The PDK used here is ASAP7 with modified .lib files: the timing, capacitance and power values were changed, while the .lef, .gds and wire RC files are unchanged. All results below are for the modified .lib, and differ from what the original PDK gives.

`src/rtl/seq_calc_ctrl.sv`:
```
// Sequencing controller: folds a valid/ready operand stream into an external
// accumulator register. Optional macro SEQ_CALC_SAT_EN makes add/sub saturate.
module seq_calc_ctrl (
  input  logic       clk,
  input  logic       reset,
  input  logic       start,
  input  logic [2:0] op,
  input  logic [7:0] data_in,
  input  logic       data_valid,
  input  logic       data_last,
  output logic       data_ready,
  input  logic [7:0] acc_q,
  output logic       acc_en,
  output logic [7:0] acc_d,
  output logic [7:0] result,
  output logic       result_valid,
  output logic       busy,
  output logic [7:0] count,
  output logic       ovf,
  output logic [1:0] dbg_state
);

  // Handshake: an operand transfers on a rising clk edge where
  // data_valid && data_ready; data_ready is high only in FIRST and ACCUM.
  typedef enum logic [1:0] {IDLE, FIRST, ACCUM, DONE} state_t;

  state_t     state, state_nxt;
  logic [2:0] op_r;
  logic [8:0] sum, diff;
  logic [7:0] fold;
  logic       fold_ovf;

  assign sum  = {1'b0, acc_q} + {1'b0, data_in};
  assign diff = {1'b0, acc_q} - {1'b0, data_in};

  always_comb begin
    fold     = acc_q;
    fold_ovf = 1'b0;
    case (op_r)
      3'b000: begin
        fold_ovf = sum[8];
`ifdef SEQ_CALC_SAT_EN
        fold = sum[8] ? 8'hFF : sum[7:0];
`else
        fold = sum[7:0];
`endif
      end
      3'b001: begin
        fold_ovf = diff[8];
`ifdef SEQ_CALC_SAT_EN
        fold = diff[8] ? 8'h00 : diff[7:0];
`else
        fold = diff[7:0];
`endif
      end
      3'b010:  fold = acc_q & data_in;
      3'b011:  fold = acc_q | data_in;
      3'b100:  fold = acc_q ^ data_in;
      3'b101:  fold = (acc_q > data_in) ? acc_q : data_in;
      3'b110:  fold = (acc_q < data_in) ? acc_q : data_in;
      default: fold = acc_q;
    endcase
  end

  always_comb begin
    state_nxt  = state;
    data_ready = 1'b0;
    acc_en     = 1'b0;
    acc_d      = 8'h00;
    case (state)
      IDLE: if (start) state_nxt = FIRST;
      FIRST: begin
        data_ready = 1'b1;
        if (data_valid) begin
          acc_en    = 1'b1;
          acc_d     = data_in;
          state_nxt = data_last ? DONE : ACCUM;
        end
      end
      ACCUM: begin
        data_ready = 1'b1;
        if (data_valid) begin
          acc_en = 1'b1;
          acc_d  = fold;
          if (data_last) state_nxt = DONE;
        end
      end
      DONE:    state_nxt = IDLE;
      default: state_nxt = IDLE;
    endcase
  end

  assign busy         = (state != IDLE);
  assign result_valid = (state == DONE);
  assign dbg_state    = state;

  always_ff @(posedge clk or negedge reset) begin
    if (!reset) begin
      state  <= IDLE;
      op_r   <= 3'b000;
      count  <= 8'h00;
      ovf    <= 1'b0;
      result <= 8'h00;
    end else begin
      state <= state_nxt;
      if (state == IDLE && start) begin
        op_r  <= op;
        count <= 8'h00;
        ovf   <= 1'b0;
      end
      if (acc_en) begin
        if (state == FIRST)      count <= 8'd1;
        else if (count != 8'hFF) count <= count + 8'd1;
        if (state == ACCUM && fold_ovf) ovf <= 1'b1;
        // result mirrors the value the accumulator takes on the final write
        if (data_last) result <= acc_d;
      end
    end
  end

endmodule
```
`config.mk`:
```
export PLATFORM = asap7
export DESIGN_NAME = seq_calc_ctrl
export DESIGN_NICKNAME = d
export VERILOG_FILES = /design/src/rtl/seq_calc_ctrl.sv
export SDC_FILE = /design/constraint.sdc
export NUM_CORES = 1
export LEC_CHECK = 0
export BUFFER_PORTS_ARGS = -buffer_cell BUFx2_ASAP7_75t_R
export CORE_AREA = 1 1 10 10.2
export CORNER = TC
export CTS_BUF_LIST = BUFx8_ASAP7_75t_R BUFx16f_ASAP7_75t_R
export DETAILED_ROUTE_END_ITERATION = 10
export DIE_AREA = 0 0 11 11.2
export PLACE_DENSITY = 0.82
export SKIP_LAST_GASP = 1
export SYNTH_ARGS = -nofsm -noshare
export SYNTH_HDL_FRONTEND = slang
export SYNTH_SLANG_ARGS = --single-unit
export TC_NLDM_LIB_FILES = /design/modified/asap7sc7p5t_AO_RVT_TT_nldm_211120.lib /design/modified/asap7sc7p5t_INVBUF_RVT_TT_nldm_220122.lib /design/modified/asap7sc7p5t_OA_RVT_TT_nldm_211120.lib /design/modified/asap7sc7p5t_SIMPLE_RVT_TT_nldm_211120.lib /design/modified/asap7sc7p5t_SEQ_RVT_TT_nldm_220123.lib
```
`constraint.sdc`:
```
# times in ps, capacitances in fF
create_clock -name clk -period 770 [get_ports clk]
set_input_delay 192.5 -clock clk [delete_from_list [all_inputs] [get_ports clk]]
set_output_delay 192.5 -clock clk [all_outputs]
set_load 10 [all_outputs]
```
`asap7_excerpts/config.mk`:
```
# Excerpt of asap7/config.mk
# The design's config.mk overrides what is set with ?=.
export DONT_USE_CELLS          = *x1p*_ASAP7* *xp*_ASAP7*
export DONT_USE_CELLS          += SDF* ICG*
export IO_PLACER_H             ?= M4
export IO_PLACER_V             ?= M5
export PLACE_DENSITY ?= 0.60
export MIN_ROUTING_LAYER       ?= M2
export MIN_CLK_ROUTING_LAYER   ?= M4
export MAX_ROUTING_LAYER       ?= M7
```
`asap7_excerpts/tech.lef`:
```
# Excerpt of asap7/lef/asap7_tech_1x_201209.lef
LAYER M2
  TYPE ROUTING ;
  DIRECTION HORIZONTAL ;
  WIDTH 0.018 ;
  PITCH 0.045 0.036 ;
END M2
LAYER M3
  TYPE ROUTING ;
  DIRECTION VERTICAL ;
  PITCH 0.036 ;
  WIDTH 0.018 ;
END M3
LAYER M4
  TYPE ROUTING ;
  DIRECTION HORIZONTAL ;
  PITCH 0.048 ;
  WIDTH 0.024 ;
END M4
LAYER M5
  TYPE ROUTING ;
  DIRECTION VERTICAL ;
  PITCH 0.048 ;
  WIDTH 0.024 ;
END M5
LAYER M6
  TYPE ROUTING ;
  DIRECTION HORIZONTAL ;
  PITCH 0.064 ;
  WIDTH 0.032 ;
END M6
LAYER M7
  TYPE ROUTING ;
  DIRECTION VERTICAL ;
  PITCH 0.064 ;
  WIDTH 0.032 ;
  TYPE ROUTING ;
  DIRECTION VERTICAL ;
END M7
# Excerpt of asap7/lef/asap7sc7p5t_28_R_1x_220121a.lef
SITE asap7sc7p5t
  CLASS CORE ;
  SIZE 0.054 BY 0.270 ;
END asap7sc7p5t
```
`asap7_excerpts/setRC.tcl`:
```
# Excerpt of asap7/setRC.tcl
# Resistance in kohm and capacitance in fF, per um of wire. Final timing uses extracted values instead.
set_layer_rc -layer M2 -resistance 4.62311E-02 -capacitance 1.84542E-01
set_layer_rc -layer M3 -resistance 3.63251E-02 -capacitance 1.53955E-01
set_layer_rc -layer M4 -resistance 2.03083E-02 -capacitance 1.89434E-01
set_layer_rc -layer M5 -resistance 1.93005E-02 -capacitance 1.71593E-01
set_layer_rc -layer M6 -resistance 1.18619E-02 -capacitance 1.76146E-01
set_layer_rc -layer M7 -resistance 1.25311E-02 -capacitance 1.47030E-01
set_wire_rc -signal -resistance 3.23151E-02 -capacitance 1.73323E-01
set_wire_rc -clock -resistance 5.13971E-02 -capacitance 1.44549E-01
```
`asap7_excerpts/modified/cells.lib`:
```
/* Modified .lib (not the original ASAP7 values) */
/* Excerpt of the modified library that the flow read. It holds, for a selection of cell families,
   the type with the most instances after synthesis of the first run. Some cells of the worst setup
   path after synthesis of the first run are included. Delay tables are given for some arcs of that
   path, cut to the rows and columns near its slews and loads. Of an arc's conditions, only those
   that set its delay on the path are kept. Further tables are examples, with their first few index
   points only. All files have the units and conditions of the first. Everything else is left out.
   */
/* /design/modified/asap7sc7p5t_AO_RVT_TT_nldm_211120.lib (modified) */
library (asap7sc7p5t_AO_RVT_TT_nldm_211120) {
  delay_model : table_lookup;
  capacitive_load_unit (1,ff);
  leakage_power_unit : "1pW";
  time_unit : "1ps";
  voltage_unit : "1V";
  nom_voltage : 0.7;
  lu_table_template (delay_template_7x7_x1) {
    variable_1 : input_net_transition;
    variable_2 : total_output_net_capacitance;
  }
  power_lut_template (power_template_7x7_x1) {
    variable_1 : input_transition_time;
    variable_2 : total_output_net_capacitance;
  }
  cell (AO21x1_ASAP7_75t_R) {
    area : 0.08748;
    leakage_power () {
      value : 93.4264;
    }
    pin (Y) {
      direction : output;
      function : "(A1 * A2) + (B)";
      max_capacitance : 46.08;
      internal_power () {
        related_pin : "B";
        when : "(!A1 * !A2)";
        rise_power (power_template_7x7_x1) {
          index_1 ("5, 10, 20");
          index_2 ("0.72, 1.44, 2.88");
          values ( \
            "0.0667075, 0.0693832, 0.0715737", \
            "0.0639619, 0.0664864, 0.0687575", \
            "0.0612718, 0.0633994, 0.0662653" \
          );
        }
      }
    }
    pin (A1) {
      direction : input;
      capacitance : 0.494862;
      rise_capacitance : 0.494862;
      fall_capacitance : 0.487256;
    }
    pin (A2) {
      direction : input;
      capacitance : 0.507318;
      rise_capacitance : 0.507318;
      fall_capacitance : 0.506953;
    }
    pin (B) {
      direction : input;
      capacitance : 0.507956;
      rise_capacitance : 0.502414;
      fall_capacitance : 0.507956;
    }
  }
  cell (AOI211x1_ASAP7_75t_R) {
    area : 0.17496;
    pin (Y) {
      direction : output;
      function : "(!A1 * !B * !C) + (!A2 * !B * !C)";
      max_capacitance : 46.08;
      timing () {
        related_pin : "B";
        timing_sense : negative_unate;
        timing_type : combinational;
        when : "(!A1 * A2 * !C)";
        cell_fall (delay_template_7x7_x1) {
          index_1 ("5, 10, 20");
          index_2 ("0.72, 1.44, 2.88");
          values ( \
            "7.62441, 9.87297, 14.2928", \
            "9.252, 11.5179, 15.9382", \
            "12.1433, 14.7401, 19.1781" \
          );
        }
      }
    }
    pin (A1) {
      direction : input;
      capacitance : 0.731003;
      rise_capacitance : 0.723891;
      fall_capacitance : 0.731003;
    }
    pin (A2) {
      direction : input;
      capacitance : 0.805502;
      rise_capacitance : 0.791454;
      fall_capacitance : 0.805502;
    }
    pin (B) {
      direction : input;
      capacitance : 0.783798;
      rise_capacitance : 0.771597;
      fall_capacitance : 0.783798;
    }
    pin (C) {
      direction : input;
      capacitance : 0.858129;
      rise_capacitance : 0.858129;
      fall_capacitance : 0.857524;
    }
  }
}
/* /design/modified/asap7sc7p5t_INVBUF_RVT_TT_nldm_220122.lib (modified) */
library (asap7sc7p5t_INVBUF_RVT_TT_nldm_211120) {
  lu_table_template (delay_template_7x7_x1) {
    variable_1 : input_net_transition;
    variable_2 : total_output_net_capacitance;
  }
  cell (BUFx2_ASAP7_75t_R) {
    area : 0.0729;
    leakage_power () {
      value : 60.0274;
    }
    pin (Y) {
      direction : output;
      function : "A";
      max_capacitance : 92.16;
    }
    pin (A) {
      direction : input;
      capacitance : 0.55565;
      rise_capacitance : 0.55565;
      fall_capacitance : 0.555599;
    }
  }
  cell (BUFx3_ASAP7_75t_R) {
    area : 0.08748;
    pin (Y) {
      direction : output;
      function : "A";
      max_capacitance : 92.16;
      timing () {
        related_pin : "A";
        timing_sense : positive_unate;
        timing_type : combinational;
        cell_rise (delay_template_7x7_x1) {
          index_1 ("5, 10");
          index_2 ("5.76, 11.52");
          values ( \
            "25.6982, 34.913", \
            "27.7545, 36.9797" \
          );
        }
      }
    }
    pin (A) {
      direction : input;
      capacitance : 0.654774;
      rise_capacitance : 0.654774;
      fall_capacitance : 0.654749;
    }
  }
  cell (INVx1_ASAP7_75t_R) {
    area : 0.04374;
    leakage_power () {
      value : 27.6258;
    }
    pin (Y) {
      direction : output;
      function : "!A";
      max_capacitance : 46.08;
      timing () {
        related_pin : "A";
        timing_sense : negative_unate;
        timing_type : combinational;
        cell_fall (delay_template_7x7_x1) {
          index_1 ("20, 40");
          index_2 ("0.72, 1.44");
          values ( \
            "7.37745, 9.76324", \
            "9.68637, 13.0105" \
          );
        }
      }
    }
    pin (A) {
      direction : input;
      capacitance : 0.570334;
      rise_capacitance : 0.570334;
      fall_capacitance : 0.570075;
    }
  }
}
/* /design/modified/asap7sc7p5t_OA_RVT_TT_nldm_211120.lib (modified) */
library (asap7sc7p5t_OA_RVT_TT_nldm_211120) {
  lu_table_template (delay_template_7x7_x1) {
    variable_1 : input_net_transition;
    variable_2 : total_output_net_capacitance;
  }
  power_lut_template (power_template_7x7_x1) {
    variable_1 : input_transition_time;
    variable_2 : total_output_net_capacitance;
  }
  cell (OA211x2_ASAP7_75t_R) {
    area : 0.11664;
    pin (Y) {
      direction : output;
      function : "(A1 * B * C) + (A2 * B * C)";
      max_capacitance : 92.16;
      timing () {
        related_pin : "C";
        timing_sense : positive_unate;
        timing_type : combinational;
        when : "(A1 * A2 * B)";
        cell_fall (delay_template_7x7_x1) {
          index_1 ("20, 40");
          index_2 ("1.44, 2.88");
          values ( \
            "47.1565, 51.7195", \
            "55.7469, 60.3032" \
          );
        }
      }
    }
    pin (A1) {
      direction : input;
      capacitance : 0.429521;
      rise_capacitance : 0.425148;
      fall_capacitance : 0.429521;
    }
    pin (A2) {
      direction : input;
      capacitance : 0.454879;
      rise_capacitance : 0.454653;
      fall_capacitance : 0.454879;
    }
    pin (B) {
      direction : input;
      capacitance : 0.346555;
      rise_capacitance : 0.346555;
      fall_capacitance : 0.341043;
    }
    pin (C) {
      direction : input;
      capacitance : 0.35592;
      rise_capacitance : 0.35592;
      fall_capacitance : 0.348353;
    }
  }
  cell (OA21x2_ASAP7_75t_R) {
    area : 0.10206;
    leakage_power () {
      value : 76.4635;
    }
    pin (Y) {
      direction : output;
      function : "(A1 * B) + (A2 * B)";
      max_capacitance : 92.16;
      internal_power () {
        related_pin : "B";
        when : "(!A1 * A2)";
        rise_power (power_template_7x7_x1) {
          index_1 ("5, 10");
          index_2 ("1.44, 2.88, 5.76");
          values ( \
            "0.13044, 0.136744, 0.143139", \
            "0.127659, 0.133773, 0.140332" \
          );
        }
      }
    }
    pin (A1) {
      direction : input;
      capacitance : 0.488122;
      rise_capacitance : 0.481488;
      fall_capacitance : 0.488122;
    }
    pin (A2) {
      direction : input;
      capacitance : 0.514704;
      rise_capacitance : 0.513853;
      fall_capacitance : 0.514704;
    }
    pin (B) {
      direction : input;
      capacitance : 0.503936;
      rise_capacitance : 0.503936;
      fall_capacitance : 0.497298;
    }
  }
}
/* /design/modified/asap7sc7p5t_SIMPLE_RVT_TT_nldm_211120.lib (modified) */
library (asap7sc7p5t_SIMPLE_RVT_TT_nldm_211120) {
  lu_table_template (delay_template_7x7_x1) {
    variable_1 : input_net_transition;
    variable_2 : total_output_net_capacitance;
  }
  cell (AND2x2_ASAP7_75t_R) {
    area : 0.08748;
    pin (Y) {
      direction : output;
      function : "(A * B)";
      max_capacitance : 92.16;
      timing () {
        related_pin : "B";
        timing_sense : positive_unate;
        timing_type : combinational;
        cell_fall (delay_template_7x7_x1) {
          index_1 ("5, 10, 20");
          index_2 ("1.44, 2.88");
          values ( \
            "17.487, 20.3339", \
            "19.0421, 21.9047", \
            "22.4227, 25.2668" \
          );
        }
      }
    }
    pin (A) {
      direction : input;
      capacitance : 0.381828;
      rise_capacitance : 0.381828;
      fall_capacitance : 0.371381;
    }
    pin (B) {
      direction : input;
      capacitance : 0.415794;
      rise_capacitance : 0.41556;
      fall_capacitance : 0.415794;
    }
  }
  cell (AND3x1_ASAP7_75t_R) {
    area : 0.08748;
    leakage_power () {
      value : 58.4408;
    }
    pin (Y) {
      direction : output;
      function : "(A * B * C)";
      max_capacitance : 46.08;
    }
    pin (A) {
      direction : input;
      capacitance : 0.465906;
      rise_capacitance : 0.465391;
      fall_capacitance : 0.465906;
    }
    pin (B) {
      direction : input;
      capacitance : 0.436882;
      rise_capacitance : 0.436882;
      fall_capacitance : 0.42747;
    }
    pin (C) {
      direction : input;
      capacitance : 0.436309;
      rise_capacitance : 0.436309;
      fall_capacitance : 0.426029;
    }
  }
  cell (FAx1_ASAP7_75t_R) {
    area : 0.20412;
    pin (CON) {
      direction : output;
      function : "(!A * !B) + (!A * !CI) + (!B * !CI)";
      max_capacitance : 46.08;
      timing () {
        related_pin : "CI";
        timing_sense : negative_unate;
        timing_type : combinational;
        when : "(!A * B)";
        cell_rise (delay_template_7x7_x1) {
          index_1 ("5, 10, 20");
          index_2 ("0.72, 1.44, 2.88");
          values ( \
            "15.7498, 20.705, 30.4129", \
            "17.0615, 21.996, 31.7119", \
            "19.6268, 24.6354, 34.338" \
          );
        }
      }
    }
    pin (SN) {
      direction : output;
      function : "(A * B * !CI) + (A * !B * CI) + (!A * B * CI) + (!A * !B * !CI)";
      max_capacitance : 46.08;
    }
    pin (A) {
      direction : input;
      capacitance : 1.6808;
      rise_capacitance : 1.67743;
      fall_capacitance : 1.6808;
    }
    pin (B) {
      direction : input;
      capacitance : 1.83697;
      rise_capacitance : 1.83619;
      fall_capacitance : 1.83697;
    }
    pin (CI) {
      direction : input;
      capacitance : 1.3749;
      rise_capacitance : 1.37292;
      fall_capacitance : 1.3749;
    }
  }
  cell (MAJx2_ASAP7_75t_R) {
    area : 0.13122;
    leakage_power () {
      value : 155.346;
    }
    pin (Y) {
      direction : output;
      function : "(A * B) + (A * C) + (B * C)";
      max_capacitance : 92.16;
    }
    pin (A) {
      direction : input;
      capacitance : 0.549809;
      rise_capacitance : 0.549474;
      fall_capacitance : 0.549809;
    }
    pin (B) {
      direction : input;
      capacitance : 1.03749;
      rise_capacitance : 1.02927;
      fall_capacitance : 1.03749;
    }
    pin (C) {
      direction : input;
      capacitance : 0.882289;
      rise_capacitance : 0.882289;
      fall_capacitance : 0.881524;
    }
  }
  cell (NAND2x1_ASAP7_75t_R) {
    area : 0.08748;
    leakage_power () {
      value : 72.076;
    }
    pin (Y) {
      direction : output;
      function : "(!A) + (!B)";
      max_capacitance : 46.08;
      timing () {
        related_pin : "A";
        timing_sense : negative_unate;
        timing_type : combinational;
        cell_rise (delay_template_7x7_x1) {
          index_1 ("5, 10");
          index_2 ("0.72, 1.44");
          values ( \
            "11.311, 14.542", \
            "13.1808, 16.5179" \
          );
        }
      }
    }
    pin (A) {
      direction : input;
      capacitance : 0.940674;
      rise_capacitance : 0.940674;
      fall_capacitance : 0.906272;
    }
    pin (B) {
      direction : input;
      capacitance : 0.940814;
      rise_capacitance : 0.939401;
      fall_capacitance : 0.940814;
    }
  }
  cell (NOR2x1_ASAP7_75t_R) {
    area : 0.08748;
    leakage_power () {
      value : 50.8789;
    }
    pin (Y) {
      direction : output;
      function : "(!A * !B)";
      max_capacitance : 46.08;
      timing () {
        related_pin : "A";
        timing_sense : negative_unate;
        timing_type : combinational;
        cell_rise (delay_template_7x7_x1) {
          index_1 ("5, 10");
          index_2 ("0.72, 1.44, 2.88");
          values ( \
            "10.9205, 14.2217, 20.7252", \
            "12.6897, 16.017, 22.5543" \
          );
        }
      }
    }
    pin (A) {
      direction : input;
      capacitance : 0.871183;
      rise_capacitance : 0.838456;
      fall_capacitance : 0.871183;
    }
    pin (B) {
      direction : input;
      capacitance : 0.884947;
      rise_capacitance : 0.884947;
      fall_capacitance : 0.882798;
    }
  }
  cell (OR3x1_ASAP7_75t_R) {
    area : 0.08748;
    leakage_power () {
      value : 82.9807;
    }
    pin (Y) {
      direction : output;
      function : "(A) + (B) + (C)";
      max_capacitance : 46.08;
      timing () {
        related_pin : "A";
        timing_sense : positive_unate;
        timing_type : combinational;
        cell_rise (delay_template_7x7_x1) {
          index_1 ("5, 10");
          index_2 ("0.72, 1.44, 2.88");
          values ( \
            "8.64806, 10.6372, 14.4175", \
            "9.73726, 11.7227, 15.5089" \
          );
        }
      }
    }
    pin (A) {
      direction : input;
      capacitance : 0.449547;
      rise_capacitance : 0.449547;
      fall_capacitance : 0.447953;
    }
    pin (B) {
      direction : input;
      capacitance : 0.420327;
      rise_capacitance : 0.411725;
      fall_capacitance : 0.420327;
    }
    pin (C) {
      direction : input;
      capacitance : 0.420544;
      rise_capacitance : 0.411139;
      fall_capacitance : 0.420544;
    }
  }
  cell (TIEHIx1_ASAP7_75t_R) {
    area : 0.04374;
    leakage_power () {
      value : 0.771613;
    }
    pin (H) {
      direction : output;
      function : "1";
    }
  }
  cell (XOR2x2_ASAP7_75t_R) {
    area : 0.16038;
    leakage_power () {
      value : 198.615;
    }
    pin (Y) {
      direction : output;
      function : "(A * !B) + (!A * B)";
      max_capacitance : 92.16;
      timing () {
        related_pin : "A";
        timing_sense : positive_unate;
        timing_type : combinational;
        when : "!B";
        cell_rise (delay_template_7x7_x1) {
          index_1 ("5, 10, 20");
          index_2 ("1.44, 2.88");
          values ( \
            "18.3659, 21.4806", \
            "19.3276, 22.4403", \
            "21.111, 24.2091" \
          );
        }
      }
    }
    pin (A) {
      direction : input;
      capacitance : 0.709044;
      rise_capacitance : 0.646143;
      fall_capacitance : 0.709044;
    }
    pin (B) {
      direction : input;
      capacitance : 0.748464;
      rise_capacitance : 0.748464;
      fall_capacitance : 0.742539;
    }
  }
}
/* /design/modified/asap7sc7p5t_SEQ_RVT_TT_nldm_220123.lib (modified) */
library (asap7sc7p5t_SEQ_RVT_TT_nldm_220123) {
  lu_table_template (delay_template_7x7) {
    variable_1 : input_net_transition;
    variable_2 : total_output_net_capacitance;
  }
  power_lut_template (passive_power_template_7x1) {
    variable_1 : input_transition_time;
  }
  cell (DFFASRHQNx1_ASAP7_75t_R) {
    area : 0.37908;
    leakage_power () {
      value : 216.416;
    }
    pin (QN) {
      direction : output;
      function : "IQN";
      max_capacitance : 46.08;
      timing () {
        related_pin : "CLK";
        timing_sense : non_unate;
        timing_type : rising_edge;
        cell_rise (delay_template_7x7) {
          index_1 ("5, 10");
          index_2 ("0.72, 1.44, 2.88");
          values ( \
            "37.4388, 41.225, 47.4512", \
            "38.6978, 42.4828, 48.7132" \
          );
        }
      }
    }
    pin (CLK) {
      direction : input;
      capacitance : 0.393464;
      rise_capacitance : 0.393464;
      fall_capacitance : 0.391932;
      internal_power () {
        when : "(!D * !RESETN * !SETN * !QN)";
        rise_power (passive_power_template_7x1) {
          index_1 ("5, 10, 20");
          values ( \
            "0.288375, 0.285237, 0.279966" \
          );
        }
      }
    }
    pin (D) {
      direction : input;
      capacitance : 0.477427;
      rise_capacitance : 0.477427;
      fall_capacitance : 0.474942;
    }
    pin (RESETN) {
      direction : input;
      capacitance : 0.628821;
      rise_capacitance : 0.628821;
      fall_capacitance : 0.626725;
    }
    pin (SETN) {
      direction : input;
      capacitance : 0.917532;
      rise_capacitance : 0.915654;
      fall_capacitance : 0.917532;
    }
    ff (IQN,IQNN) {
      clear : "!SETN";
      clocked_on : "CLK";
      next_state : "!D";
      preset : "!RESETN";
    }
  }
}
```
The following results are with the modified .lib, not the original.
# ---- After elaboration in Yosys (flattened, before gate mapping)
# Index checks and enable logic that the tools add are counted.
dict set report word_totals {
  register_bits 22
  word_cells 58
  out_inout_bits 31
}
dict set report op_classes {
  n_bitwise 3
  muxes 23
  reduce_logical 8
  n_eq_ne 14
  n_addsub 3
  n_lt_le_gt_ge 2
}
# operator n
set ops {}
lappend ops {{two-way mux 8 bit} 8}
lappend ops {{case mux 8 bit (7 select lines)} 1}
lappend ops {{case mux 8 bit (2 select lines)} 1}
lappend ops {{adder 8 x 8 -> 9 bit} 1}
lappend ops {{== test 3 bit, second input constant} 3}
lappend ops {{subtractor 8 x 8 -> 9 bit} 1}
lappend ops {{adder 8 x 1 -> 8 bit, second input constant} 1}
lappend ops {{AND 8 bit} 1}
lappend ops {{> comparator 8 bit} 1}
lappend ops {{less-than comparator 8 bit} 1}
lappend ops {{two-way mux 2 bit} 4}
lappend ops {{!= test 2 bit, second input constant} 4}
lappend ops {{!= test 8 bit, second input constant} 1}
lappend ops {{bitwise OR 8 bit} 1}
lappend ops {{case mux 2 bit (4 select lines)} 1}
lappend ops {{bitwise XOR 8 bit} 1}
lappend ops {{two-way mux 1 bit} 7}
lappend ops {{== test 3 x 2 -> 1 bit, second input constant} 2}
lappend ops {{== test 2 bit, second input constant} 2}
lappend ops {{AND reduction 4 bit} 1}
lappend ops {{== test 3 x 1 -> 1 bit, second input constant} 1}
lappend ops {{logical NOT 3 bit} 1}
lappend ops {{== test 2 x 1 -> 1 bit, second input constant} 1}
lappend ops {{logical AND 1 bit} 2}
lappend ops {{other kinds (5)} 5}

# ---- Depth between registers and ports, before layout
# Gate-level depths: netlist of the first run.
dict set report logic_depth {
  ltp_word 6
  ltp_mapped 12
  ltp_nobuf 10
}

# ---- Worst setup path before layout of the first run
# Ideal clock, no wire load.
dict set report synth_timing {
  path_type {in2out}
  from {input port acc_q[0]}
  to {output port acc_d[0]}
  setup_slack_ps 66.0
  t_arrival_ps 511.5
  path_stages 12
  path_buffers 2
  path_cell_list {BUFx3 > INVx1 > AND2x2 > FAx1 > INVx1 > MAJx3 > AOI211x1 > BUFx6f > OA211x2 > AOI211x1 > OA211x2 > AO21x1}
}
dict set report synth_between {
  elab_chain_cells 5
}
# element line_no
set synth_rtl {}
lappend synth_rtl {{from (decl)} 12} ;# input logic [7:0] acc_q,
lappend synth_rtl {{less-than comparator 8 bit / > comparator 8 bit (equally long branches)} {60, 59}}
lappend synth_rtl {{two-way mux 8 bit (on tied branches)} {60, 59}}
lappend synth_rtl {{case mux 8 bit (7 select lines) (*)} 39} ;# case (op_r)
lappend synth_rtl {{two-way mux 8 bit (*)} 82} ;# if (data_valid) begin
lappend synth_rtl {{case mux 8 bit (2 select lines) (*)} 70} ;# case (state)
lappend synth_rtl {{to (decl)} 14} ;# output logic [7:0] acc_d,
# Every way passes the cells marked *; elsewhere a longest branch is shown, timed or not.

# ---- Final worst setup path of the first run
dict set report layout_timing {
  from {input port acc_q[0]}
  to {output port acc_d[6]}
}
# Same word-level chain as after synthesis.

# ---- Use of the excerpt's cells after synthesis of the first run
# cell n area_um2
set synth_cells_by_type {}
lappend synth_cells_by_type {INVx1 43 1.881}
lappend synth_cells_by_type {AO21x1 36 3.149}
lappend synth_cells_by_type {AND3x1 28 2.449}
lappend synth_cells_by_type {OA21x2 25 2.552}
lappend synth_cells_by_type {DFFASRHQNx1 22 8.340}
lappend synth_cells_by_type {BUFx2 20 1.458}
lappend synth_cells_by_type {OA211x2 19 2.216}
lappend synth_cells_by_type {AND2x2 18 1.575}
lappend synth_cells_by_type {NAND2x1 18 1.575}
lappend synth_cells_by_type {NOR2x1 17 1.487}
lappend synth_cells_by_type {OR3x1 15 1.312}
lappend synth_cells_by_type {XOR2x2 9 1.443}
lappend synth_cells_by_type {MAJx2 8 1.050}
lappend synth_cells_by_type {BUFx3 4 0.350}
lappend synth_cells_by_type {FAx1 3 0.612}
lappend synth_cells_by_type {AOI211x1 3 0.525}
lappend synth_cells_by_type {TIEHIx1 1 0.044}
lappend synth_cells_by_type {{types not in the excerpt (30)} 103 14.478}
lappend synth_cells_by_type {{all cells} 392 46.496}

# ---- Cell delays on the worst setup path before layout of the first run
# Ideal clock, no wire load.
dict set report synth_path_start {
  path_type {in2out}
  input_arrival_ps 192.5
}
# cell arc edge_in_out input_slew_ps fanout load_cap_fF arc_delay_ps
set synth_arcs {}
lappend synth_arcs {BUFx3 {A to Y} {rise to rise} 0.0 10 5.86 23.8}
lappend synth_arcs {INVx1 {A to Y} {rise to fall} 24.9 3 1.27 9.9}
lappend synth_arcs {AND2x2 {B to Y} {fall to fall} 10.7 1 1.37 19.1}
lappend synth_arcs {FAx1 {CI to CON} {fall to rise} 9.2 2 0.98 18.7}
lappend synth_arcs {INVx1 {A to Y} {rise to fall} 33.1 2 1.30 11.3}
lappend synth_arcs {MAJx3 {C to Y} {fall to fall} 12.3 2 1.31 27.7}
lappend synth_arcs {AOI211x1 {A2 to Y} {fall to rise} 10.5 6 4.48 34.0}
lappend synth_arcs {BUFx6f {A to Y} {rise to rise} 61.2 10 5.95 36.3}
lappend synth_arcs {OA211x2 {A1 to Y} {rise to rise} 17.2 1 0.77 31.1}
lappend synth_arcs {AOI211x1 {B to Y} {rise to fall} 12.9 1 0.35 8.9}
lappend synth_arcs {OA211x2 {C to Y} {fall to fall} 22.2 2 0.99 46.7}
lappend synth_arcs {AO21x1 {B to Y} {fall to fall} 15.7 1 10.00 51.5}
dict set report synth_path_end {
  t_arrival_ps 511.5
  required_ps 577.5
  setup_slack_ps 66.0
}

The following results are with the modified .lib, not the original.
==> results.ini, run 1 <==
[setup_path]
critPathMaxFanout=9
r2r_slack_ps=438
start_kind=input pin
worstPathArrival_ps=535
rr_startpoint=op_r[1]$_DFFE_PN0P_
critPathRequiredTime_ps=578
rr_endpoint=result[2]$_DFFE_PN0P_
worstSetupPathType=in2out
r2r_cells=7
end_kind=output pin

[final_layout]
layout_common_cells=BUFx2, INVx1, AO21x1
multi_input_area_sq_um=33.0
final_common_cell=BUFx2
nFillCells=468
layout.nets=469
drive_gt1_share_pct=40.8
seqCellArea_sq_um=8.34
area_growth_pct=9.78
stdcell_area_sq_um=51.0
diodes=0

[sta]
worst_slew_pin_slew_ps=126
slew_headroom_pct=60.7
rsz0062_at_grt=false
setup-tns-final_ps=0
post-route-min-period_ps=728
finalHoldViolCount=0
clock.fmax_mhz=1370
final-max-slew-violation-count=0
setup_viol=0
period_share_pct=94.5
finalClockSkew_ps=2.68

[pwr]
ir_drop_uv=2850
p_per_area_nw_per_um2=6480
leakagePower_nw=23.4

[yosys]
synth.largest_area_cell=DFFASRHQNx1
ys_types=47
synth_top_area_share_pct=17.9
synthCells=392
async_reset_ff_share_pct=100
yosys_register_bits=22
ys.flop_type=DFFASRHQNx1
synth_area_leaders=DFFASRHQNx1, AO21x1, OA21x2, AND3x1, OA211x2
yosysSeqAreaShare_pct=17.9
synth_area_sq_um=46.5
avgSynthCellArea_sq_um=0.119
yosysWarnings=1

[hold_path]
worstHoldPathCells=1
min_from=result[7]$_DFFE_PN0P_
holdPathEnd=result[7]$_DFFE_PN0P_
hp-class=reg2reg

[die]
die_h_um=11.2
chipWidth_um=11
num_rows=33
start_util_pct=58.2
core_sq_um=79.9
ios=55
die-area_sq_um=123

[clock_tree]
cts.clk_slew.worst_paths_ps=19
cts_root_buf=BUFx8
clock_sinks=22
tritoncts=built
htreeDepth=1
hold_buffers=0
cts_setup_buffers=0
cts_buffers=3
clk_latency_ps=54
clk_path_buf_depth=2
cts_resized=0

[placement]
port_buffers=54
place_congestion=0.559
dpl_cell_area_sq_um=50.4
dp_hpwl_um=789

[detailed_routing]
drt_wl_total_um=991
avgRoutedWirePerCell_um=1.95
routed_via_density=7.67
drc=0
vias=3891
final_antenna_net_count=0
drtPass1Iterations=4
drtIter0Drc=111

[global_routing]
grt_pass1_wl_mm=1.63
grt_max_degree=26
overflow=0
grt_pass1_vias=3486
grt_usage_pct=9.74

[run_status]
status=complete, no violations

[job]
drv_cap=0

==> layout make-up <==
type / instances / area share (%)
tap: 66 / 3.77
sequential: 22 / 16.3
inverter: 45 / 3.97
clock buffer: 3 / 1.03
multi-input combinational: 291 / 64.6
tie: 22 / 1.89
clock inverter: 1 / 0.143
timing repair buffer: 57 / 8.23
==> state kept, by name (all words and copies together) (netlist names) <==
signal,cells
count,8
result,8
op_r,3
dbg_state,2
ovf,1
==> stage by stage <==
step | instances | setup WS (ps) | utilization (%) | hold WS [ps] | power, W
detailed placement | 503 | 44.7 | 63.2 | 44.6 | 0.000309
finish | 507 | 42.3 | 63.9 | 44.1 | 0.000331
CTS | 507 | 43.8 | 63.9 | 44.4 | 0.000330
floorplan | 413 | 66.0 | - | 42.1 | 0.000280
global route | 507 | 29.3 | 63.9 | 45.9 | 0.000342
global placement | 503 | 47.2 | 63.2 | 43.9 | 0.000307
==> how the worst max path moves through the flow <==
stage,depth (start not counted),slack (ps),endpoint,start
global placement,13,47,acc_d[6],acc_q[0]
CTS,13,44,acc_d[6],acc_q[0]
finish,13,42,acc_d[6],acc_q[0]
floorplan,12,66,acc_d[0],acc_q[0]
detailed placement,13,45,acc_d[6],acc_q[0]
global route,13,29,acc_d[6],acc_q[0]
==> per-layer routing <==
layer  global-route usage (%)  wire length (um)  vias up
M6                          0                 0        0
M7                          0                 0        -
M1                          -                 -     1472
M3                       19.3               468      293
M5                       1.92                27        0
M4                       1.82               126       22
M2                       24.1               368     2104
==> Yosys cell counts, types with 7 or more instances <==
cell	count
INVx1	43
AO21x1	36
AND3x1	28
OA21x2	25
DFFASRHQNx1	22
BUFx2	20
OA211x2	19
AND2x2	18
NAND2x1	18
NOR2x1	17
OR3x1	15
AO221x1	10
AO22x1	9
XOR2x2	9
BUFx6f	8
MAJx2	8
OAI21x1	8
OR2x2	8
XNOR2x2	7
==> where the power goes <==
part	internal, W	switching (W)
Clock	0.0000111	0.0000104
Sequential	0.0000519	0.0000204
Combinational	0.0000806	0.000156
Total	0.000144	0.000187
==> worst max-delay path: stages <==
cell    delay [ps]
BUFx2           19
BUFx3           29
AO22x1          29
AO22x1          35
FAx1            26
INVx1           13
MAJx2           24
MAJx3           29
AND3x1          15
OR3x1           17
OR5x1           30
OA22x2          30
BUFx2           42
==> cell families after synthesis <==
kind of cell	count (synthesis)	share of synthesized area, %
AO/OA/AOI/OAI	143	37.7
AND/OR/NAND/NOR	117	22.8
buffers and inverters	78	11.0
flip-flops	22	17.9
XOR/XNOR	18	6.27
adder cells (fa/ha/maj)	13	4.20
other	1	0.0941
Power figures use the tool's default switching activity.
==> inputs of run 2 (changes only) <==
--- a/config.mk
+++ b/config.mk
@@ -6,12 +6,12 @@
 export NUM_CORES = 1
 export LEC_CHECK = 0
 export BUFFER_PORTS_ARGS = -buffer_cell BUFx2_ASAP7_75t_R
-export CORE_AREA = 1 1 10 10.2
+export CORE_AREA = 1 1 10.8 11
 export CORNER = TC
 export CTS_BUF_LIST = BUFx8_ASAP7_75t_R BUFx16f_ASAP7_75t_R
 export DETAILED_ROUTE_END_ITERATION = 10
-export DIE_AREA = 0 0 11 11.2
-export PLACE_DENSITY = 0.82
+export DIE_AREA = 0 0 11.8 12
+export PLACE_DENSITY = 0.72
 export SKIP_LAST_GASP = 1
 export SYNTH_ARGS = -nofsm -noshare
 export SYNTH_HDL_FRONTEND = slang
The following results are with the modified .lib, not the original.
==> run 2 against run 1 <==
Net effect: first-iteration DRC count rose by 11%; largest power group unchanged; clock skew fell by 0.74 ps; largest cell class unchanged; non-clock buffer count did not move; critical path type unchanged; wire length rose by 1.1%; register-to-register slack barely moved; flip-flop and latch count did not move.
==> results.ini, run 2 (synthesis results as in run 1) <==
[final_layout]
diodes=0  ; unchanged
final_cell_count_no_fill=513  ; +1.2%
top_regs=count: 8 flops, result: 8 flops, op_r: 3 flops
area_growth_pct=10.2
stdcell_area_sq_um=51.2  ; +0.34%
layout_common_cells=BUFx2, INVx1, AO21x1
final_common_cell=BUFx2
utilization_pct=53.9  ; -10 points
drive_gt1_share_pct=40.8  ; unchanged
nFillCells=542  ; +16%
layout.nets=469  ; unchanged

[clock_tree]
cts_root_buf=BUFx8
cts_buffers=3  ; unchanged
clock_sinks=22  ; unchanged
tritoncts=built
cts_setup_buffers=0  ; unchanged
clk_path_buf_depth=2  ; unchanged
cts.clk_slew.worst_paths_ps=18  ; about the same
htreeDepth=1  ; unchanged
clk_latency_ps=54  ; about the same
hold_buffers=0  ; unchanged
cts_resized=0  ; unchanged

[global_routing]
grt_pass1_vias=3407  ; -2.3%
grt_usage_pct=8.52  ; -1.2 points
grt_pass1_wl_mm=1.62  ; -0.49%
overflow=0  ; unchanged
grt_max_degree=26  ; unchanged

[setup_path]
worst_path_max_delay_cell=BUFx2
worstPathArrival_ps=536  ; about the same
end_kind=output pin
critPathMaxFanout=9  ; unchanged
crit_chain=BUFx2 -> BUFx3 -> AO22x1 -> AO22x1 -> FAx1 -> INVx1 -> MAJx2 -> MAJx3 -> AND3x1 -> OR3x1 -> OR5x1 -> OA22x2 -> BUFx2
r2r_slack_ps=438  ; about the same
start_kind=input pin
cpPeakStageDelay_ps=42  ; about the same
r2r_cells=7  ; unchanged
worstSetupPathType=in2out
critPathRequiredTime_ps=578  ; about the same
rr_startpoint=op_r[1]$_DFFE_PN0P_
rr_endpoint=result[2]$_DFFE_PN0P_

[job]
drv_cap=0  ; unchanged

[sta]
setup_viol=0  ; unchanged
finalClockSkew_ps=1.94  ; -0.739 ps
worst_slack_ps=41.9  ; -0.356 ps
post-route-min-period_ps=728  ; +0.355 ps
period_share_pct=94.6  ; about the same
worst_slew_pin_slew_ps=127  ; +1.40 ps
slew_headroom_pct=60.3  ; -0.44 points
clock.fmax_mhz=1370  ; about the same
setup-tns-final_ps=0  ; unchanged
final-max-slew-violation-count=0  ; unchanged
rsz0062_at_grt=false
finalHoldViolCount=0  ; unchanged

[placement]
dpl_cell_area_sq_um=50.6  ; +0.35%
port_buffers=54  ; unchanged
dp_slack_ps=45.0  ; +0.280 ps
place_inst=509  ; +1.2%
dp_hpwl_um=797  ; +0.94%
place_congestion=0.543  ; -2.8%

[run_status]
status=complete, no violations

[detailed_routing]
drt_wl_total_mm=1.00  ; +1.1%
drc=0  ; unchanged
avgRoutedWirePerCell_um=1.95  ; about the same
drtIter0Drc=123  ; +11%
vias=3844  ; -1.2%
drtPass1Iterations=4  ; unchanged
routed_via_density=7.49  ; -2.4%
final_antenna_net_count=0  ; unchanged

[die]
num_rows=36  ; +9.1%
chipWidth_um=11.8  ; +7.3%
start_util_pct=48.9  ; -9.3 points
die_h_um=12  ; +7.1%
core_sq_um=95.0  ; +19%
die-area_sq_um=142  ; +15%
ios=55  ; unchanged

[hold_path]
min_from=result[7]$_DFFE_PN0P_
worstHoldPathCells=1  ; unchanged
holdPathEnd=result[7]$_DFFE_PN0P_
hp-class=reg2reg

[pwr]
p_int_w=0.000144  ; about the same
power_frac_comb_pct=71.5  ; about the same
ir_drop_uv=2700  ; -5.3%
p_per_area_nw_per_um2=6440  ; -0.57%
leakagePower_nw=23.4  ; unchanged
swShare_pct=56.5  ; -0.094 points
p_clk_share_pct=6.5  ; about the same
p_sw_w=0.000186  ; -0.39%
sequentialPowerShare_pct=21.9  ; about the same

## run 2: layout make-up
cell class	count	area, sq um	area share [%]
clock buffer	3	0.525	1.02
timing repair buffer	57	4.20	8.20
inverter	45	2.03	3.96
tap	72	2.10	4.10
sequential	22	8.34	16.3
multi-input combinational	291	33.0	64.4
tie	22	0.962	1.88
clock inverter	1	0.0729	0.142
## run 2: how the worst max path moves through the flow
stage | endpoint | cells past startpoint | from | slack (ps)
CTS | acc_d[6] | 13 | acc_q[0] | 44
global placement | acc_d[6] | 13 | acc_q[0] | 43
detailed placement | acc_d[6] | 13 | acc_q[0] | 45
floorplan | acc_d[0] | 12 | acc_q[0] | 66
finish | acc_d[6] | 13 | acc_q[0] | 42
global route | acc_d[0] | 11 | acc_q[1] | 32
## run 2: routing by layer
metal  wire length (um)  global-route usage, %  vias up
M1                    -                      -     1473
M2                  378                   21.5     2050
M3                  462                   16.0      285
M4                  124                   1.74       36
M5                   36                   2.48        0
M6                    0                      0        0
M7                    0                      0        -
## run 2: critical path, delay by kind of cell
family / cells / cell delay, ps
buffers and inverters: 4 / 104
AOI/OAI and AO/OA: 3 / 94
adders and majority gates: 3 / 80
and+or+nand+nor: 3 / 63
## run 2: metrics by stage
step	hold WS, ps	total power (W)
4_1_cts	44.1	0.000330
3_5_place_dp	44.3	0.000309
6_report	45.5	0.000330
5_1_grt	45.5	0.000343
3_3_place_gp	43.8	0.000307
2_1_floorplan	42.1	0.000280
## run 2: power by group through the flow
stage | clock network, W | registers, W | logic, W
CTS | 0.0000219 | 0.0000722 | 0.000236
global placement | 0 | 0.0000731 | 0.000234
floorplan | 0 | 0.0000617 | 0.000219
detailed placement | 0 | 0.0000732 | 0.000236
finish | 0.0000216 | 0.0000724 | 0.000236
global route | 0.0000229 | 0.0000738 | 0.000246
==> inputs of run 3 (changes only) <==
==> constraint.sdc (replaced) <==
# times in ps, capacitances in fF
create_clock -name clk -period 770 [get_ports clk]
set_input_delay 192.5 -clock clk [delete_from_list [all_inputs] [get_ports clk]]
set_output_delay 192.5 -clock clk [all_outputs]
set_load 2 [all_outputs]
The following results are with the modified .lib, not the original.
==> run 3 against run 2 <==
Net effect: flip-flop and latch count unchanged; die area is the same; power fell by 18%; worst hold slack worse by 1.5 ps; register-to-register slack barely moved; cell count down 0.39%; first-iteration DRC count decreased by 16%; global-route usage hardly changed; clock power down 2%; largest power group unchanged; highest routed layer unchanged.
==> results.ini, run 3 (synthesis results as in run 1) <==
[pwr]
p_int_w=0.000143  ; -0.57%
p_clk_share_pct=7.8  ; +1.3 points
swShare_pct=47.5  ; -8.9 points
p_sw_w=0.000129  ; -31%
leakagePower_nw=23.3  ; -0.49%
power_frac_comb_pct=65.5  ; -6.0 points
ir_drop_uv=1920  ; -29%
sequentialPowerShare_pct=26.7  ; +4.8 points
p_per_area_nw_per_um2=5330  ; -17%

[placement]
dpl_cell_area_sq_um=50.4  ; -0.35%
place_congestion=0.568  ; +4.5%
dp_hpwl_um=796  ; about the same
place_inst=507  ; -0.39%
port_buffers=54  ; unchanged

[clock_tree]
cts_buffers=3  ; unchanged
clk_path_buf_depth=2  ; unchanged
clk_latency_ps=54  ; about the same
clock_sinks=22  ; unchanged
cts_setup_buffers=0  ; unchanged
tritoncts=built
cts_resized=0  ; unchanged
htreeDepth=1  ; unchanged
cts.clk_slew.worst_paths_ps=18  ; about the same
hold_buffers=0  ; unchanged
cts_root_buf=BUFx8

[sta]
worst_slew_pin_slew_ps=129  ; +2.23 ps
post-route-min-period_ps=719  ; -9.27 ps
period_share_pct=93.4  ; -1.2 points
clock.fmax_mhz=1390  ; +1.3%
slew_headroom_pct=59.6  ; -0.70 points
finalHoldViolCount=0  ; unchanged
setup-tns-final_ps=0  ; unchanged
rsz0062_at_grt=false
setup_viol=0  ; unchanged
hold-worst-slack_ps=44.0  ; -1.48 ps
final-max-slew-violation-count=0  ; unchanged
finalClockSkew_ps=2.39  ; +0.451 ps

[die]
core_sq_um=95.0  ; unchanged
start_util_pct=48.9  ; unchanged
die_h_um=12  ; unchanged
die-area_sq_um=142  ; unchanged
chipWidth_um=11.8  ; unchanged
num_rows=36  ; unchanged
ios=55  ; unchanged

[final_layout]
top_regs=count: 8 flops, result: 8 flops, op_r: 3 flops
utilization_pct=53.7  ; -0.18 points
final_common_cell=BUFx2
diodes=0  ; unchanged
drive_gt1_share_pct=40.5  ; -0.27 points
nFillCells=557  ; +2.8%
stdcell_area_sq_um=51.0  ; -0.34%
final_cell_count_no_fill=511  ; -0.39%
layout.nets=467  ; -0.43%
layout_common_cells=BUFx2, INVx1, AO21x1
area_growth_pct=9.78

[detailed_routing]
drtIter0Drc=103  ; -16%
drt_wl_total_um=996  ; -0.60%
drtPass1Iterations=4  ; unchanged
wl_m4_um=110  ; -11%
vias=3797  ; -1.2%
routed_via_density=7.43  ; -0.84%
m2_length_um=383  ; +1.3%
avgRoutedWirePerCell_um=1.95  ; -0.21%
final_antenna_net_count=0  ; unchanged
drc=0  ; unchanged
m3WireLength_um=467  ; +1.1%

[run_status]
status=complete, no violations

[global_routing]
grt_max_degree=26  ; unchanged
grt_pass1_vias=3410  ; +0.088%
grt_usage_pct=8.50  ; -0.020 points
grt_pass1_wl_mm=1.62  ; +0.43%
overflow=0  ; unchanged

[setup_path]
critPathMaxFanout=14  ; +5
end_kind=output pin
worstPathArrival_ps=526  ; -9 ps
worstSetupPathType=in2out
start_kind=input pin
critPathRequiredTime_ps=578  ; about the same
r2r_slack_ps=439  ; about the same

[hold_path]
hp-class=reg2reg

[job]
drv_cap=0  ; unchanged

## run 3: cell types whose count changed in the layout (fill, tap and decap cells not counted), sizes merged
cell  before  now
BUF       60   58
## run 3: cell type report
class,instances,area [sq um],area share [%]
Sequential cell,22,8.34,16.3
Multi-Input combinational cell,291,33.0,64.6
Tie cell,22,0.962,1.89
Timing Repair Buffer,55,4.02,7.88
Clock inverter,1,0.0729,0.143
Clock buffer,3,0.525,1.03
Tap cell,72,2.10,4.11
Inverter,45,2.03,3.97
## run 3: critical path, cell delays in order
cell      delay [ps]
BUFx2             31
INVx1             14
AND2x2            21
FAx1              20
INVx1             12
MAJx3             28
AOI211x1          19
BUFx3             41
OA211x2           39
AOI211x1           9
OA211x2           49
AO21x1            22
BUFx2             25
## run 3: path summary, 6_finish.rpt
check | endpoint | startpoint | cells after the start
max | acc_d[0] | acc_q[0] | 13
max in group asynchronous | result[1]$_DFFE_PN0P_ | reset | 1
min in group asynchronous | count[4]$_DFF_PN0_ | reset | 1
max reg2reg | result[2]$_DFFE_PN0P_ | op_r[1]$_DFFE_PN0P_ | 7
min reg2reg | result[7]$_DFFE_PN0P_ | result[7]$_DFFE_PN0P_ | 1
min | result[7]$_DFFE_PN0P_ | result[7]$_DFFE_PN0P_ | 1
## run 3: layer usage
metal  vias up  GRT usage [%]  share of wire (%)
M7           -              0                  0
M6           0              0                  0
M5           0           2.17                3.3
M4          38           1.77                 11
M3         248           16.5                 47
M2        2044           21.0                 38
M1        1467              -                  -
## run 3: metrics by stage
stage,setup WS [ps],total power [W]
6_report,51.2,0.000272
5_1_grt,38.6,0.000285
4_1_cts,54.3,0.000273
3_5_place_dp,54.8,0.000252
3_3_place_gp,58.6,0.000249
2_1_floorplan,89.4,0.000223
## run 3: power groups by stage
stage / logic [W] / registers (W) / clock network, W
after floorplan: 0.000162 / 0.0000617 / 0
after global placement: 0.000176 / 0.0000732 / 0
after detailed placement: 0.000178 / 0.0000738 / 0
after CTS: 0.000178 / 0.0000728 / 0.0000216
after global routing: 0.000188 / 0.0000743 / 0.0000224
final: 0.000178 / 0.0000726 / 0.0000212
